**config.mk**
```make
export PLATFORM = ihp-sg13g2
export DESIGN_NAME = mips_cpu_control_fsm
export DESIGN_NICKNAME = d
export VERILOG_FILES = /design/src/rtl/mips_cpu_control_fsm.sv
export SDC_FILE = /design/constraint.sdc
export NUM_CORES = 1
export LEC_CHECK = 0
export BUFFER_PORTS_ARGS = -buffer_cell sg13g2_buf_4
export CAP_MARGIN = 10
export CELL_PAD_IN_SITES_DETAIL_PLACEMENT = 0
export CELL_PAD_IN_SITES_GLOBAL_PLACEMENT = 1
export CORE_ASPECT_RATIO = 0.75
export CORE_MARGIN = 25
export CORE_UTILIZATION = 45
export CTS_BUF_LIST = sg13g2_buf_16
export DETAILED_ROUTE_END_ITERATION = 7
export PLACE_DENSITY_LB_ADDON = 0.1
export SYNTH_ARGS = -nofsm -noshare
export SYNTH_HDL_FRONTEND = slang
export SYNTH_SLANG_ARGS = --single-unit
```
**constraint.sdc**
```tcl
create_clock -name clk -period 3.92 [get_ports clk]
set_input_delay 1.176 -clock clk [delete_from_list [all_inputs] [get_ports clk]]
set_output_delay 1.176 -clock clk [all_outputs]
set_load 0.1 [all_outputs]
```
**src/rtl/mips_cpu_control_fsm.sv**
```systemverilog
// Multicycle control sequencer for the MIPS CPU.
// Adds bus stalls, delay slots, HI/LO interlock and halt-on-jump.
module mips_cpu_control_fsm #(
  parameter logic [31:0] RESET_VECTOR = 32'hBFC00000,
  parameter logic [31:0] HALT_ADDR    = 32'h00000000,
  parameter int          MULT_CYCLES  = 4,
  parameter int          DIV_CYCLES   = 32
) (
  input  logic        clk,
  input  logic        reset,
  input  logic [31:0] instr,
  input  logic        alu_cond,
  input  logic [31:0] jump_target,
  input  logic        waitrequest,
  output logic [31:0] pc,
  output logic        ir_write,
  output logic        mem_read,
  output logic        mem_write,
  output logic        addr_sel,
  output logic        reg_write,
  output logic        hilo_write,
  output logic        muldiv_busy,
  output logic        active,
  output logic [2:0]  state
);

  typedef enum logic [2:0] {
    FETCH  = 3'd0,
    DECODE = 3'd1,
    EXEC   = 3'd2,
    MEM    = 3'd3,
    WB     = 3'd4,
    HALTED = 3'd5
  } state_t;

  localparam logic [5:0] MULT_LOAD = 6'(MULT_CYCLES);
  localparam logic [5:0] DIV_LOAD  = 6'(DIV_CYCLES);

  state_t cur;
  state_t nxt;
  state_t retire;

  logic [31:0] pending_target;
  logic        branch_pending;
  logic        halt_pending;
  logic        halt_armed;
  logic [5:0]  cnt;

  logic [5:0] op;
  logic [5:0] fn;
  logic       link_ri;
  logic       unused_bits;

  logic is_jump;
  logic is_branch;
  logic is_load;
  logic is_store;
  logic is_muldiv;
  logic is_div;
  logic is_mthilo;
  logic hilo_dep;
  logic wr_reg;

  logic mem_op;
  logic stall;
  logic taken;
  logic fetch_done;
  logic exec_go;

  assign op          = instr[31:26];
  assign fn          = instr[5:0];
  assign link_ri     = instr[20];
  assign unused_bits = ^{instr[25:21], instr[19:6]};

  always_comb begin
    is_jump   = 1'b0;
    is_branch = 1'b0;
    is_load   = 1'b0;
    is_store  = 1'b0;
    is_muldiv = 1'b0;
    is_div    = 1'b0;
    is_mthilo = 1'b0;
    hilo_dep  = 1'b0;
    wr_reg    = 1'b0;
    case (op)
      6'h00: begin
        case (fn)
          6'h08: is_jump = 1'b1;
          6'h09: begin
            is_jump = 1'b1;
            wr_reg  = 1'b1;
          end
          6'h0C, 6'h0D: ;
          6'h10, 6'h12: begin
            hilo_dep = 1'b1;
            wr_reg   = 1'b1;
          end
          6'h11, 6'h13: begin
            hilo_dep  = 1'b1;
            is_mthilo = 1'b1;
          end
          6'h18, 6'h19: begin
            hilo_dep  = 1'b1;
            is_muldiv = 1'b1;
          end
          6'h1A, 6'h1B: begin
            hilo_dep  = 1'b1;
            is_muldiv = 1'b1;
            is_div    = 1'b1;
          end
          default: wr_reg = 1'b1;
        endcase
      end
      // BLTZAL/BGEZAL link unconditionally
      6'h01: begin
        is_branch = 1'b1;
        wr_reg    = link_ri;
      end
      6'h02: is_jump = 1'b1;
      6'h03: begin
        is_jump = 1'b1;
        wr_reg  = 1'b1;
      end
      6'h04, 6'h05, 6'h06, 6'h07:
        is_branch = 1'b1;
      6'h08, 6'h09, 6'h0A, 6'h0B,
      6'h0C, 6'h0D, 6'h0E, 6'h0F:
        wr_reg = 1'b1;
      6'h20, 6'h21, 6'h22, 6'h23,
      6'h24, 6'h25, 6'h26:
        is_load = 1'b1;
      6'h28, 6'h29, 6'h2A, 6'h2B, 6'h2E:
        is_store = 1'b1;
      default: ;
    endcase
  end

  assign muldiv_busy = (cnt != 6'd0);
  assign mem_op      = is_load | is_store;
  assign stall       = (cur == EXEC) & hilo_dep & muldiv_busy;
  assign taken       = is_jump | (is_branch & alu_cond);
  assign fetch_done  = (cur == FETCH) & ~waitrequest;
  assign exec_go     = (cur == EXEC) & ~stall;
  assign retire      = halt_armed ? HALTED : FETCH;

  always_ff @(posedge clk or negedge reset) begin
    if (!reset) begin
      cur <= FETCH;
    end else begin
      cur <= nxt;
    end
  end

  always_comb begin
    nxt = cur;
    case (cur)
      FETCH:  if (!waitrequest) nxt = DECODE;
      DECODE: nxt = EXEC;
      EXEC: begin
        unique case (1'b1)
          stall:            nxt = EXEC;
          mem_op:           nxt = MEM;
          !stall && wr_reg: nxt = WB;
          default:          nxt = retire;
        endcase
      end
      MEM: begin
        if (!waitrequest) begin
          nxt = is_load ? WB : retire;
        end
      end
      WB:     nxt = retire;
      HALTED: nxt = HALTED;
      default: nxt = FETCH;
    endcase
  end

  // Strobes are gated by reset so they drop the moment it asserts
  always_comb begin
    ir_write   = reset & fetch_done;
    mem_read   = reset & ((cur == FETCH) |
                          ((cur == MEM) & is_load));
    mem_write  = reset & (cur == MEM) & is_store;
    addr_sel   = reset & (cur == MEM);
    reg_write  = reset & (cur == WB);
    hilo_write = reset & (cur != HALTED) &
                 ((cnt == 6'd1) | (exec_go & is_mthilo));
    active     = (cur != HALTED);
    state      = cur;
  end

  always_ff @(posedge clk or negedge reset) begin
    if (!reset) begin
      pc             <= RESET_VECTOR;
      pending_target <= '0;
      branch_pending <= 1'b0;
      halt_pending   <= 1'b0;
      halt_armed     <= 1'b0;
      cnt            <= '0;
    end else begin
      if (fetch_done) begin
        if (branch_pending) begin
          pc             <= pending_target;
          branch_pending <= 1'b0;
          halt_armed     <= halt_pending;
          halt_pending   <= 1'b0;
        end else begin
          pc <= pc + 32'd4;
        end
      end
      if (exec_go && taken) begin
        pending_target <= jump_target;
        branch_pending <= 1'b1;
        if (is_jump && jump_target == HALT_ADDR) begin
          halt_pending <= 1'b1;
        end
      end
      if (exec_go && is_muldiv) begin
        cnt <= is_div ? DIV_LOAD : MULT_LOAD;
      end else if (cnt != 6'd0) begin
        cnt <= cnt - 6'd1;
      end
    end
  end

endmodule

```
==> results of run 1 <==
[cells in the mapped netlist, types with 4 or more instances]
| cell type | count | share of area |
|---|---|---|
| inv_1 | 25 | 0.017 |
| nor3_1 | 17 | 0.019 |
| a21o_1 | 8 | 0.013 |
| and4_1 | 7 | 0.013 |
| nor2_1 | 37 | 0.034 |
| buf_1 | 14 | 0.013 |
| a22oi_1 | 16 | 0.022 |
| and3_1 | 6 | 0.0096 |
| a221oi_1 | 6 | 0.011 |
| nand3_1 | 28 | 0.032 |
| or2_1 | 5 | 0.0057 |
| buf_8 | 8 | 0.024 |
| buf_2 | 10 | 0.011 |
| nor2b_1 | 6 | 0.0068 |
| nor4_1 | 17 | 0.023 |
| nand4_1 | 21 | 0.029 |
| nand2b_1 | 10 | 0.011 |
| nor3_2 | 4 | 0.0082 |
| mux2_1 | 39 | 0.089 |
| dfrbpq_1 | 76 | 0.47 |
| and2_1 | 13 | 0.015 |
| nand2_1 | 26 | 0.024 |
| a21oi_1 | 18 | 0.021 |
| o21ai_1 | 48 | 0.055 |
| nand3b_1 | 6 | 0.0096 |
[final cells by class]
class	instances	share of cell area
Inverter	26	0.0144
Multi-Input combinational cell	345	0.370
Clock buffer	17	0.0772
Timing Repair Buffer	133	0.164
Sequential cell	76	0.373
Clock inverter	4	0.00218
[layer usage]
layer / vias to the layer above / GRT usage / wire, µm
Metal4: 0 / 0 / 256
Metal3: 54 / 0.147 / 10300
Metal2: 1820 / 0.164 / 8400
Metal5: - / 0 / 0
Metal1: 2035 / - / -
[kinds of logic (layout without fill, tap and decap cells)]
group / Yosys count / in the layout / share of synthesized area
simple gates: 208 / 208 / 0.249
mux: 39 / 39 / 0.0889
xor+xnor: 1 / 1 / 0.00182
buf+inv: 60 / 180 / 0.0696
flops: 76 / 76 / 0.468
compound gates: 97 / 97 / 0.123
[power groups by stage]
stage                     Combinational [mW]  Clock [mW]  Sequential, mW
after floorplan                       0.0146           0            1.04
after global placement                0.0617           0            1.04
after detailed placement              0.0624           0            1.04
after CTS                             0.0626       0.893            1.03
after global routing                  0.0679       0.928            1.03
final                                 0.0625       0.886            1.03
[metrics by stage]
| step | hold WS [ps] | cell area [µm²] |
|---|---|---|
| CTS | 298 | 9990 |
| detailed placement | 297 | 9190 |
| finish | 295 | 9990 |
| global route | 283 | 9990 |
| global placement | 274 | 9190 |
| floorplan | 260 | 7970 |
[flip-flops by register name, summed over array words and instances, names as in the netlist]
name            count
halt_pending        1
pc                 32
state               3
pending_target     32
halt_armed          1
cnt                 6
branch_pending      1
[critical path, stage by stage]
cell	delay, ps
buf_4	80
nor3_2	150
nand4_1	210
nor2_1	140
nand4_1	150
a221oi_1	170
buf_4	220
[worst min path at each step]
stage	cells past startpoint	startpoint	slack, ps	end
after floorplan	2	halt_pending	260	halt_pending
after global placement	2	halt_pending	270	halt_pending
after detailed placement	2	pending_target[2]	300	pc[2]
after CTS	2	pending_target[2]	300	pc[2]
after global routing	2	pending_target[2]	280	pc[2]
final	2	pending_target[2]	290	pc[2]
==> qor.csv, run 1 <==
stage;metric;value;unit
finish;layout_cell_share_with_drive_strength_beyond_1;0.198;
finish;n_fill_cell;934;
die;floorplan.core_area;0.0173;mm²
power_and_ir_drop;clock_power_share;0.448;
worst_setup_path;critPathArrivalTime;2300;ps
finish;finalCoreUtilization;0.577;
finish;footprint_of_the_multi_input_gates;0.00369;mm²
die;chip_width;204;µm
cts;postCtsResizedCells;0;
worst_setup_path;worst_setup_path_startpoint;instr[28];
cts;clock_tree_root;buf_16;
die;floorplan.initialDensity;0.460;
worst_setup_path;timing.rr.start;cnt[1];
power_and_ir_drop;leakage;530;nW
cts;cts_inserted_buffers;17;
cts;clkSlewWorstSetupHoldPaths;20;ps
timing;hold_viol_final;0;
die;fp-row-count;30;
timing;max_freq;288;MHz
worst_setup_path;start_kind;input pin;
detailed_routing;detail_route.first_pass.iterations;4;
place;routabilityCongestion;0.533;
synthesis;synth.avg_cell_area;16.5;µm²
worst_setup_path;criticalPathCategory;in -> out;
power_and_ir_drop;ir_worst_vdd;0.00423;V
finish;fin_cells;601;
power_and_ir_drop;power_switching_share;0.147;
detailed_routing;vias;3909;
finish;layout.area.seq;0.00372;mm²
die;well_tap_count;0;
cts;clock_network_latency_to_the_later_pin_of_the_worst_skew_pair;220;ps
detailed_routing;antenna_violating_nets_post_route;0;
global_route;grt_pass1_vias;4222;
synthesis;yosys_warning_count;1;
power_and_ir_drop;power_switching;0.291;mW
die;die_area;0.0336;mm²
finish;area.growth.synth_to_final;25.5;%
finish;finalNetCount;667;
synthesis;synth_fp_nets;549;
power_and_ir_drop;power_density;198;mW/mm²
status;status;finished, violations left;
detailed_routing;drcViolationCount;0;
global_route;grt_max_degree;17;
timing;number_of_max_fanout_violations_in_the_final_report;1;
timing;setup_viol;0;
cts;post_cts.repair.setup_buffers;0;
synthesis;ys_seq_elements;76;
flow_run;max-cap-violations;0;
power_and_ir_drop;fin_total_pwr;1.98;mW
detailed_routing;routedWlPerCell;31.5;µm
hold_path;hold_class;reg -> reg;
finish;layout.cells.most_common_list;92 x buf_4, 76 x dfrbpq_1, 48 x o21ai_1, 41 x buf_1, 39 x mux2_1;
place;place_ws;462;ps
place;placedCellCount;580;
timing;worst_pin_slew;339;ps
worst_setup_path;cp-end-kind;primary output;
worst_setup_path;timing.rr.end;pending_target[4];
detailed_routing;postRouteWirelength;18900;µm
synthesis;postSynthCellCount;481;
finish;diodes;0;
power_and_ir_drop;seq_power_share;0.521;
worst_setup_path;ff2ff_setup_slack;1980;ps
worst_setup_path;worst_ep_required_time;2740;ps
synthesis;netlist_area;0.00796;mm²
die;fp.dieH;165;µm
timing;final_critical_path_setup_slack;443;ps
power_and_ir_drop;comb_power_share;0.032;
cts;cts_num_sinks;76;
place;detailedPlacementHpwl;15400;µm
die;boundaryPins;111;
timing;totalNegativeSetupSlack;0;ps
global_route;grt_first_pass_wirelength;29000;µm
detailed_routing;viasPerCell;6.50;
global_route;grt.total_usage;0.0774;
timing;rsz0062_at_grt;no;
finish;layout_commonest_cell;buf_4;
global_route;initial_antenna_violation_count;0;
cts;ctsLongestPathBuffers;2;
cts;cts_tree;done;
power_and_ir_drop;p_int;1.69;mW
cts;clock_tree.htree_level_count;4;
global_route;globalRouteOverflowTotal;0;
timing;finalCriticalPeriod;3480;ps
worst_setup_path;worstRegToRegCells;9;
worst_setup_path;endpoint;hilo_write;
synthesis;ys.flop_type;dfrbpq_1;
status;violations;fanout limit;
timing;total_count_of_max_transition_violations_in_the_final_report;0;
synthesis;synth_cell_type_count;33;
worst_setup_path;critical_path.max_fanout;8;
detailed_routing;drt-initial-drc-count;180;
timing;slew-limit-headroom;0.865;
synthesis;synth-seq-area-share;0.468;
cts;postCtsHoldBufs;0;
place;port-buffer-count;91;
timing;finalClockSkew;9.61;ps
timing;fin_crit_sh;0.887;
No activity file was read; power rests on OpenSTA's default activity.
==> inputs of run 2 (changes only) <==
--- a/config.mk
+++ b/config.mk
@@ -11,10 +11,11 @@
 export CELL_PAD_IN_SITES_GLOBAL_PLACEMENT = 1
 export CORE_ASPECT_RATIO = 0.75
 export CORE_MARGIN = 25
-export CORE_UTILIZATION = 45
+export CORE_UTILIZATION = 35
 export CTS_BUF_LIST = sg13g2_buf_16
 export DETAILED_ROUTE_END_ITERATION = 7
 export PLACE_DENSITY_LB_ADDON = 0.1
+export SLEW_MARGIN = 20
 export SYNTH_ARGS = -nofsm -noshare
 export SYNTH_HDL_FRONTEND = slang
 export SYNTH_SLANG_ARGS = --single-unit
==> run 2 against run 1 <==
The flow still finishes with violations (fanout limit). Highest routed layer unchanged. Clock power about the same. Worst hold slack worse by 4.8 ps. Sequential power about the same. Via count down 0.28%. Sequential share of layout area about the same. Utilization down 13 points. Combinational power about the same. Wire length up 3.2%. Clock skew down 2.3 ps. Critical path depth unchanged. Register-to-register slack better by 190 ps. Flip-flop and latch count unchanged.
==> qor.csv, run 2 (synthesis results as in run 1) <==
stage;metric;value;unit;change
status;status;finished, violations left;;unchanged
status;violations;fanout limit;;unchanged
worst_setup_path;worst_ep_required_time;2740;ps;about the same
timing;number_of_max_fanout_violations_in_the_final_report;1;;unchanged
cts;clock_tree_root;buf_16;;unchanged
global_route;grt_first_pass_wirelength;30000;µm;was 29000 µm
power_and_ir_drop;power_density;198;mW/mm²;about the same
detailed_routing;drcViolationCount;0;;unchanged
hold_path;hold_class;reg -> reg;;unchanged
die;floorplan.initialDensity;0.357;;was 0.460
worst_setup_path;path_cells;buf_4, nor3_2, nand4_1, nor2_1, nand4_1, a221oi_1, buf_4;;unchanged
finish;finalCoreUtilization;0.449;;was 0.577
power_and_ir_drop;leakage;828;nW;was 530 nW
worst_setup_path;critPathArrivalTime;2300;ps;about the same
die;well_tap_count;0;;unchanged
hold_path;worstHoldStart;halt_pending;;was pending_target[2]
place;routabilityCongestion;0.497;;was 0.533
timing;setup_viol;0;;unchanged
global_route;globalRouteOverflowTotal;0;;unchanged
timing;fin_crit_sh;0.886;;was 0.887
finish;finalNetCount;669;;was 667
timing;slew-limit-headroom;0.868;;was 0.865
worst_setup_path;start_kind;input pin;;unchanged
die;chip_width;224;µm;was 204 µm
detailed_routing;antenna_violating_nets_post_route;0;;unchanged
cts;clock_tree.htree_level_count;4;;unchanged
worst_setup_path;path_delay_family;simple AND/OR/NAND/NOR gates;;unchanged
finish;layout.cells.most_common_list;91 x buf_4, 76 x dfrbpq_1, 48 x o21ai_1, 44 x buf_1, 39 x mux2_1;;was 92 x buf_4, 76 x dfrbpq_1, 48 x o21ai_1, 41 x buf_1, 39 x mux2_1
power_and_ir_drop;fin_total_pwr;1.98;mW;about the same
cts;clkSlewWorstSetupHoldPaths;20;ps;about the same
finish;footprint_of_the_multi_input_gates;0.00369;mm²;unchanged
finish;largestRegisters;pc: 32 flops, pending_target: 32 flops, cnt: 6 flops;;unchanged
die;die_area;0.0405;mm²;was 0.0336 mm²
timing;hold_ws;290;ps;was 295 ps
worst_setup_path;timing.rr.start;state[2];;was cnt[1]
worst_setup_path;worst_setup_path_startpoint;instr[30];;was instr[28]
timing;rsz0062_at_grt;no;;unchanged
place;place_ws;469;ps;was 462 ps
finish;fin_cells;603;;was 601
timing;finalCriticalPeriod;3470;ps;was 3480 ps
timing;totalNegativeSetupSlack;0;ps;unchanged
detailed_routing;detail_route.first_pass.iterations;4;;unchanged
cts;post_cts.repair.setup_buffers;0;;unchanged
worst_setup_path;cpMaxStageDelayCell;nand4_1;;was buf_4
cts;postCtsHoldBufs;0;;unchanged
die;floorplan.core_area;0.0223;mm²;was 0.0173 mm²
finish;layout.area.seq;0.00372;mm²;unchanged
place;port-buffer-count;91;;unchanged
place;placed_cell_area;0.00920;mm²;was 0.00919 mm²
finish;n_fill_cell;1365;;was 934
cts;cts_inserted_buffers;17;;unchanged
die;fp.dieH;181;µm;was 165 µm
finish;area.growth.synth_to_final;25.6;%;was 25.5%
finish;diodes;0;;unchanged
detailed_routing;vias;3898;;was 3909
detailed_routing;route.metal3.wl;10200;µm;was 10300 µm
cts;cts_tree;done;;unchanged
die;boundaryPins;111;;unchanged
place;detailedPlacementHpwl;16100;µm;was 15400 µm
timing;final_critical_path_setup_slack;448;ps;was 443 ps
power_and_ir_drop;ir_worst_vdd;0.00600;V;was 0.00423 V
timing;hold_viol_final;0;;unchanged
detailed_routing;drt-initial-drc-count;229;;was 180
timing;worst_pin_slew;332;ps;was 339 ps
cts;postCtsResizedCells;0;;unchanged
timing;max_freq;288;MHz;about the same
global_route;initial_antenna_violation_count;0;;unchanged
detailed_routing;routedWlPerCell;32.4;µm;was 31.5 µm
detailed_routing;top_layer_used;Metal4;;unchanged
cts;ctsLongestPathBuffers;2;;unchanged
place;placedCellCount;582;;was 580
detailed_routing;postRouteWirelength;19600;µm;was 18900 µm
worst_setup_path;critical_path.max_fanout;5;;was 8
flow_run;max-cap-violations;0;;unchanged
worst_setup_path;criticalPathCategory;in -> out;;unchanged
detailed_routing;viasPerCell;6.46;;was 6.50
timing;finalClockSkew;7.35;ps;was 9.61 ps
global_route;grt_max_degree;17;;unchanged
finish;layout_commonest_cell;buf_4;;unchanged
detailed_routing;detailroute.wirelength.metal4;251;µm;was 256 µm
timing;total_count_of_max_transition_violations_in_the_final_report;0;;unchanged
global_route;grt.total_usage;0.0653;;was 0.0774
worst_setup_path;cp-end-kind;primary output;;unchanged
worst_setup_path;cp_buf_inv_count;2;;unchanged
worst_setup_path;cpPeakStageDelay;220;ps;about the same
cts;cts_num_sinks;76;;unchanged
detailed_routing;metal2_length;9110;µm;was 8400 µm
finish;final_area;0.00999;mm²;about the same
global_route;grt_pass1_vias;4230;;was 4222
die;fp-row-count;34;;was 30
finish;layout_cell_share_with_drive_strength_beyond_1;0.196;;was 0.198
cts;clock_network_latency_to_the_later_pin_of_the_worst_skew_pair;210;ps;was 220 ps
## run 2: cell types whose count changed in the layout (fill, tap and decap cells not counted), sizes merged
cell / before / now
buf: 150 / 152
## run 2: path summary, 6_finish.rpt
kind | to | slack [ps] | cells after the start
setup / recovery | hilo_write | 450 | 7
hold / removal | halt_pending | 290 | 2
setup reg to reg | pc[16] | 2170 | 8
hold reg to reg | halt_pending | 290 | 2
max in group asynchronous | pc[17] | 2050 | 4
min in group asynchronous | pending_target[31] | 1190 | 1
## run 2: routing by layer
layer   vias up  GRT usage
Metal5        -          0
Metal4        0          0
Metal3       52      0.124
Metal2     1810      0.137
Metal1     2036          -
## run 2: cell type report
class,count,share of cell area
sequential,76,0.373
clock buffer,17,0.0772
clock inverter,4,0.00218
inverter,26,0.0143
timing repair buffer,135,0.164
multi-input combinational,345,0.370
## run 2: worst register-to-register path: cells and delay by family, from the launching register on
family	cells	stage delay, ps
buf+inv	4	740
simple gates	2	410
compound gates	2	250
flops	1	200
## run 2: power by group
group / switching (mW) / internal (mW) / total, mW
sequential: 0.00262 / 1.03 / 1.03
clock: 0.259 / 0.628 / 0.887
combinational: 0.0294 / 0.0327 / 0.0622
total: 0.291 / 1.69 / 1.98
==> inputs of run 3 (changes only) <==
--- a/config.mk
+++ b/config.mk
@@ -5,6 +5,7 @@
 export SDC_FILE = /design/constraint.sdc
 export NUM_CORES = 1
 export LEC_CHECK = 0
+export ABC_AREA = 1
 export BUFFER_PORTS_ARGS = -buffer_cell sg13g2_buf_4
 export CAP_MARGIN = 10
 export CELL_PAD_IN_SITES_DETAIL_PLACEMENT = 0
==> run 3 against run 2 <==
The run still ends with fanout limit unresolved. Design area down 7.6%. Critical path depth up 4. First-iteration DRC count down 40%. Sequential power up 54%. Via count down 13%. Register-to-register slack worse by 810 ps. Final cell count down 6.6%. Synthesized cell count down 9.8%. Worst hold slack worse by 1.6 ps. Critical path type unchanged. Largest cell class unchanged. Largest power group unchanged.
==> qor.csv, run 3 <==
stage;metric;value;unit;change
cts;postCtsHoldBufs;0;;unchanged
worst_setup_path;criticalPathCategory;in -> out;;unchanged
detailed_routing;route.metal3.wl;8070;µm;was 10200 µm
synthesis;synth_top_area_cell;dfrbpq_1;;unchanged
worst_setup_path;ff2ff_setup_slack;1360;ps;was 2170 ps
die;die_area;0.0369;mm²;was 0.0405 mm²
timing;finalClockSkew;9.86;ps;was 7.35 ps
die;floorplan.core_area;0.0197;mm²;was 0.0223 mm²
synthesis;synth_fp_nets;502;;was 549
global_route;grt_pass1_vias;3745;;was 4230
synthesis;synth_cell_type_count;29;;was 33
finish;diodes;0;;unchanged
finish;layout_cell_share_with_drive_strength_beyond_1;0.208;;was 0.196
synthesis;synth-seq-area-share;0.529;;was 0.468
flow_run;max-cap-violations;0;;unchanged
timing;hold_ws;289;ps;was 290 ps
detailed_routing;viasPerCell;6.00;;was 6.46
finish;finalNetCount;629;;was 669
place;placed_cell_area;0.00844;mm²;was 0.00920 mm²
worst_setup_path;worst_ep_required_time;2740;ps;about the same
synthesis;synth_area_leaders;dfrbpq_1 53%, mux2_1 7.5%, nand2_1 6.3%;;was dfrbpq_1 47%, mux2_1 8.9%, o21ai_1 5.5%
finish;largestRegisters;pc: 32 flops, pending_target: 32 flops, cnt: 6 flops;;unchanged
finish;area.growth.synth_to_final;31.3;%;was 25.6%
status;status;finished, violations left;;unchanged
synthesis;ys_top_cells_by_count;76 x dfrbpq_1, 61 x nand2_1, 57 x inv_1;;was 76 x dfrbpq_1, 48 x o21ai_1, 39 x mux2_1
cts;clock_tree.htree_level_count;4;;unchanged
status;violations;fanout limit;;unchanged
global_route;grt_max_degree;17;;unchanged
die;boundaryPins;111;;unchanged
cts;post_cts.repair.setup_buffers;0;;unchanged
timing;max_freq;284;MHz;was 288 MHz
timing;finalCriticalPeriod;3520;ps;was 3470 ps
timing;fin_crit_sh;0.898;;was 0.886
cts;clock_tree_root;buf_16;;unchanged
timing;hold_viol_final;0;;unchanged
power_and_ir_drop;comb_power_share;0.318;;was 0.031
timing;slew-limit-headroom;0.864;;was 0.868
die;fp.dieH;173;µm;was 181 µm
worst_setup_path;cp-end-kind;primary output;;unchanged
power_and_ir_drop;seq_power_share;0.438;;was 0.521
timing;total_count_of_max_transition_violations_in_the_final_report;0;;unchanged
finish;layout.cells.most_common_list;91 x buf_4, 76 x dfrbpq_1, 61 x inv_1, 61 x nand2_1, 38 x nor2_1;;was 91 x buf_4, 76 x dfrbpq_1, 48 x o21ai_1, 44 x buf_1, 39 x mux2_1
detailed_routing;antenna_violating_nets_post_route;0;;unchanged
detailed_routing;metal2_length;8460;µm;was 9110 µm
global_route;grt_first_pass_wirelength;25900;µm;was 30000 µm
finish;fin_cells;563;;was 603
synthesis;ys.flop_type;dfrbpq_1;;unchanged
synthesis;synth.avg_cell_area;16.2;µm²;was 16.5 µm²
place;detailedPlacementHpwl;13800;µm;was 16100 µm
die;floorplan.initialDensity;0.356;;was 0.357
detailed_routing;routedWlPerCell;29.9;µm;was 32.4 µm
synthesis;netlist_area;0.00703;mm²;was 0.00796 mm²
die;chip_width;214;µm;was 224 µm
place;routabilityCongestion;0.492;;was 0.497
timing;worst_pin_slew;340;ps;was 332 ps
power_and_ir_drop;power_density;392;mW/mm²;was 198 mW/mm²
global_route;globalRouteOverflowTotal;0;;unchanged
cts;postCtsResizedCells;0;;unchanged
timing;rsz0062_at_grt;no;;unchanged
cts;clock_network_latency_to_the_later_pin_of_the_worst_skew_pair;220;ps;was 210 ps
place;port-buffer-count;91;;unchanged
global_route;grt.total_usage;0.0636;;was 0.0653
cts;cts_tree;done;;unchanged
detailed_routing;drcViolationCount;0;;unchanged
worst_setup_path;critical_path.max_fanout;5;;unchanged
synthesis;ys_seq_elements;76;;unchanged
power_and_ir_drop;leakage;716;nW;was 828 nW
power_and_ir_drop;ir_worst_vdd;0.00305;V;was 0.00600 V
synthesis;netlist.area_leader.share;0.529;;was 0.468
power_and_ir_drop;clock_power_share;0.244;;was 0.448
power_and_ir_drop;p_int;2.44;mW;was 1.69 mW
place;placedCellCount;542;;was 582
detailed_routing;detailroute.wirelength.metal4;286;µm;was 251 µm
die;well_tap_count;0;;unchanged
finish;final_area;0.00924;mm²;was 0.00999 mm²
hold_path;hold_class;reg -> reg;;unchanged
cts;cts_num_sinks;76;;unchanged
power_and_ir_drop;power_switching_share;0.325;;was 0.147
detailed_routing;postRouteWirelength;16800;µm;was 19600 µm
detailed_routing;detail_route.first_pass.iterations;4;;unchanged
global_route;initial_antenna_violation_count;0;;unchanged
timing;totalNegativeSetupSlack;0;ps;unchanged
finish;layout_commonest_cell;buf_4;;unchanged
detailed_routing;vias;3378;;was 3898
worst_setup_path;critPathArrivalTime;2340;ps;was 2300 ps
detailed_routing;drt-initial-drc-count;138;;was 229
worst_setup_path;start_kind;input pin;;unchanged
synthesis;synthMostInstantiatedCell;dfrbpq_1;;unchanged
synthesis;yosys_warning_count;1;;unchanged
power_and_ir_drop;power_switching;1.18;mW;was 0.291 mW
cts;clkSlewWorstSetupHoldPaths;20;ps;about the same
cts;cts_inserted_buffers;17;;unchanged
timing;number_of_max_fanout_violations_in_the_final_report;1;;unchanged
synthesis;postSynthCellCount;434;;was 481
cts;ctsLongestPathBuffers;2;;unchanged
timing;setup_viol;0;;unchanged
die;fp-row-count;32;;was 34
[run 3: cell type report]
cell class	count	area, µm²
inverter	58	318
clock inverter	4	21.8
sequential	76	3720
fill	1199	10500
multi-input combinational	286	2850
timing repair buffer	122	1550
clock buffer	17	771
[run 3: worst paths after layout]
path                                   start            endpoint  cells past startpoint
setup reg to reg                       pc[3]              pc[31]                     15
setup / recovery                   instr[30]          hilo_write                     11
max in group asynchronous              reset               pc[1]                      5
min in group asynchronous              reset  pending_target[27]                      1
hold / removal             pending_target[9]   pending_target[9]                      2
hold reg to reg            pending_target[9]   pending_target[9]                      2
[run 3: worst max-delay path, stage by stage]
cell     delay, ps
buf_4           60
nor4_1         210
nand3_1        160
nor2b_1        150
nand2_1         70
and2_1         130
nand2_1         60
nor3_1          40
a21oi_1         80
nor3_1          50
buf_4          150
[run 3: kinds of logic (layout without fill, tap and decap cells)]
kind of cell / Yosys count / count (layout) / synth area share
AND/OR/NAND/NOR: 172 / 172 / 0.209
flip-flops: 76 / 76 / 0.529
AO/OA/AOI/OAI: 79 / 79 / 0.110
buffers and inverters: 72 / 201 / 0.0650
multiplexers: 29 / 29 / 0.0748
XOR/XNOR: 6 / 6 / 0.0124
[run 3: power groups by stage]
stage	registers [mW]	clock network (mW)	logic [mW]
after floorplan	1.82	0	0.580
after global placement	1.60	0	1.16
after detailed placement	1.60	0	1.16
after CTS	1.59	0.896	1.17
after global routing	1.62	0.925	1.24
final	1.59	0.884	1.15
[run 3: per-stage QoR]
stage | total power, mW | utilization | setup slack, ps
after floorplan | 2.40 | - | 19.8
after global placement | 2.76 | 0.428 | 427
after detailed placement | 2.76 | 0.428 | 426
after CTS | 3.66 | 0.468 | 424
after global routing | 3.78 | 0.468 | 235
final | 3.62 | 0.468 | 401
[run 3: layer usage]
layer   global-route usage  vias up  part of all wire
Metal4                   0        0             0.017
Metal5                   0        -                 0
Metal1                   -     1790                 -
Metal3               0.109       44              0.48
Metal2               0.150     1544              0.50
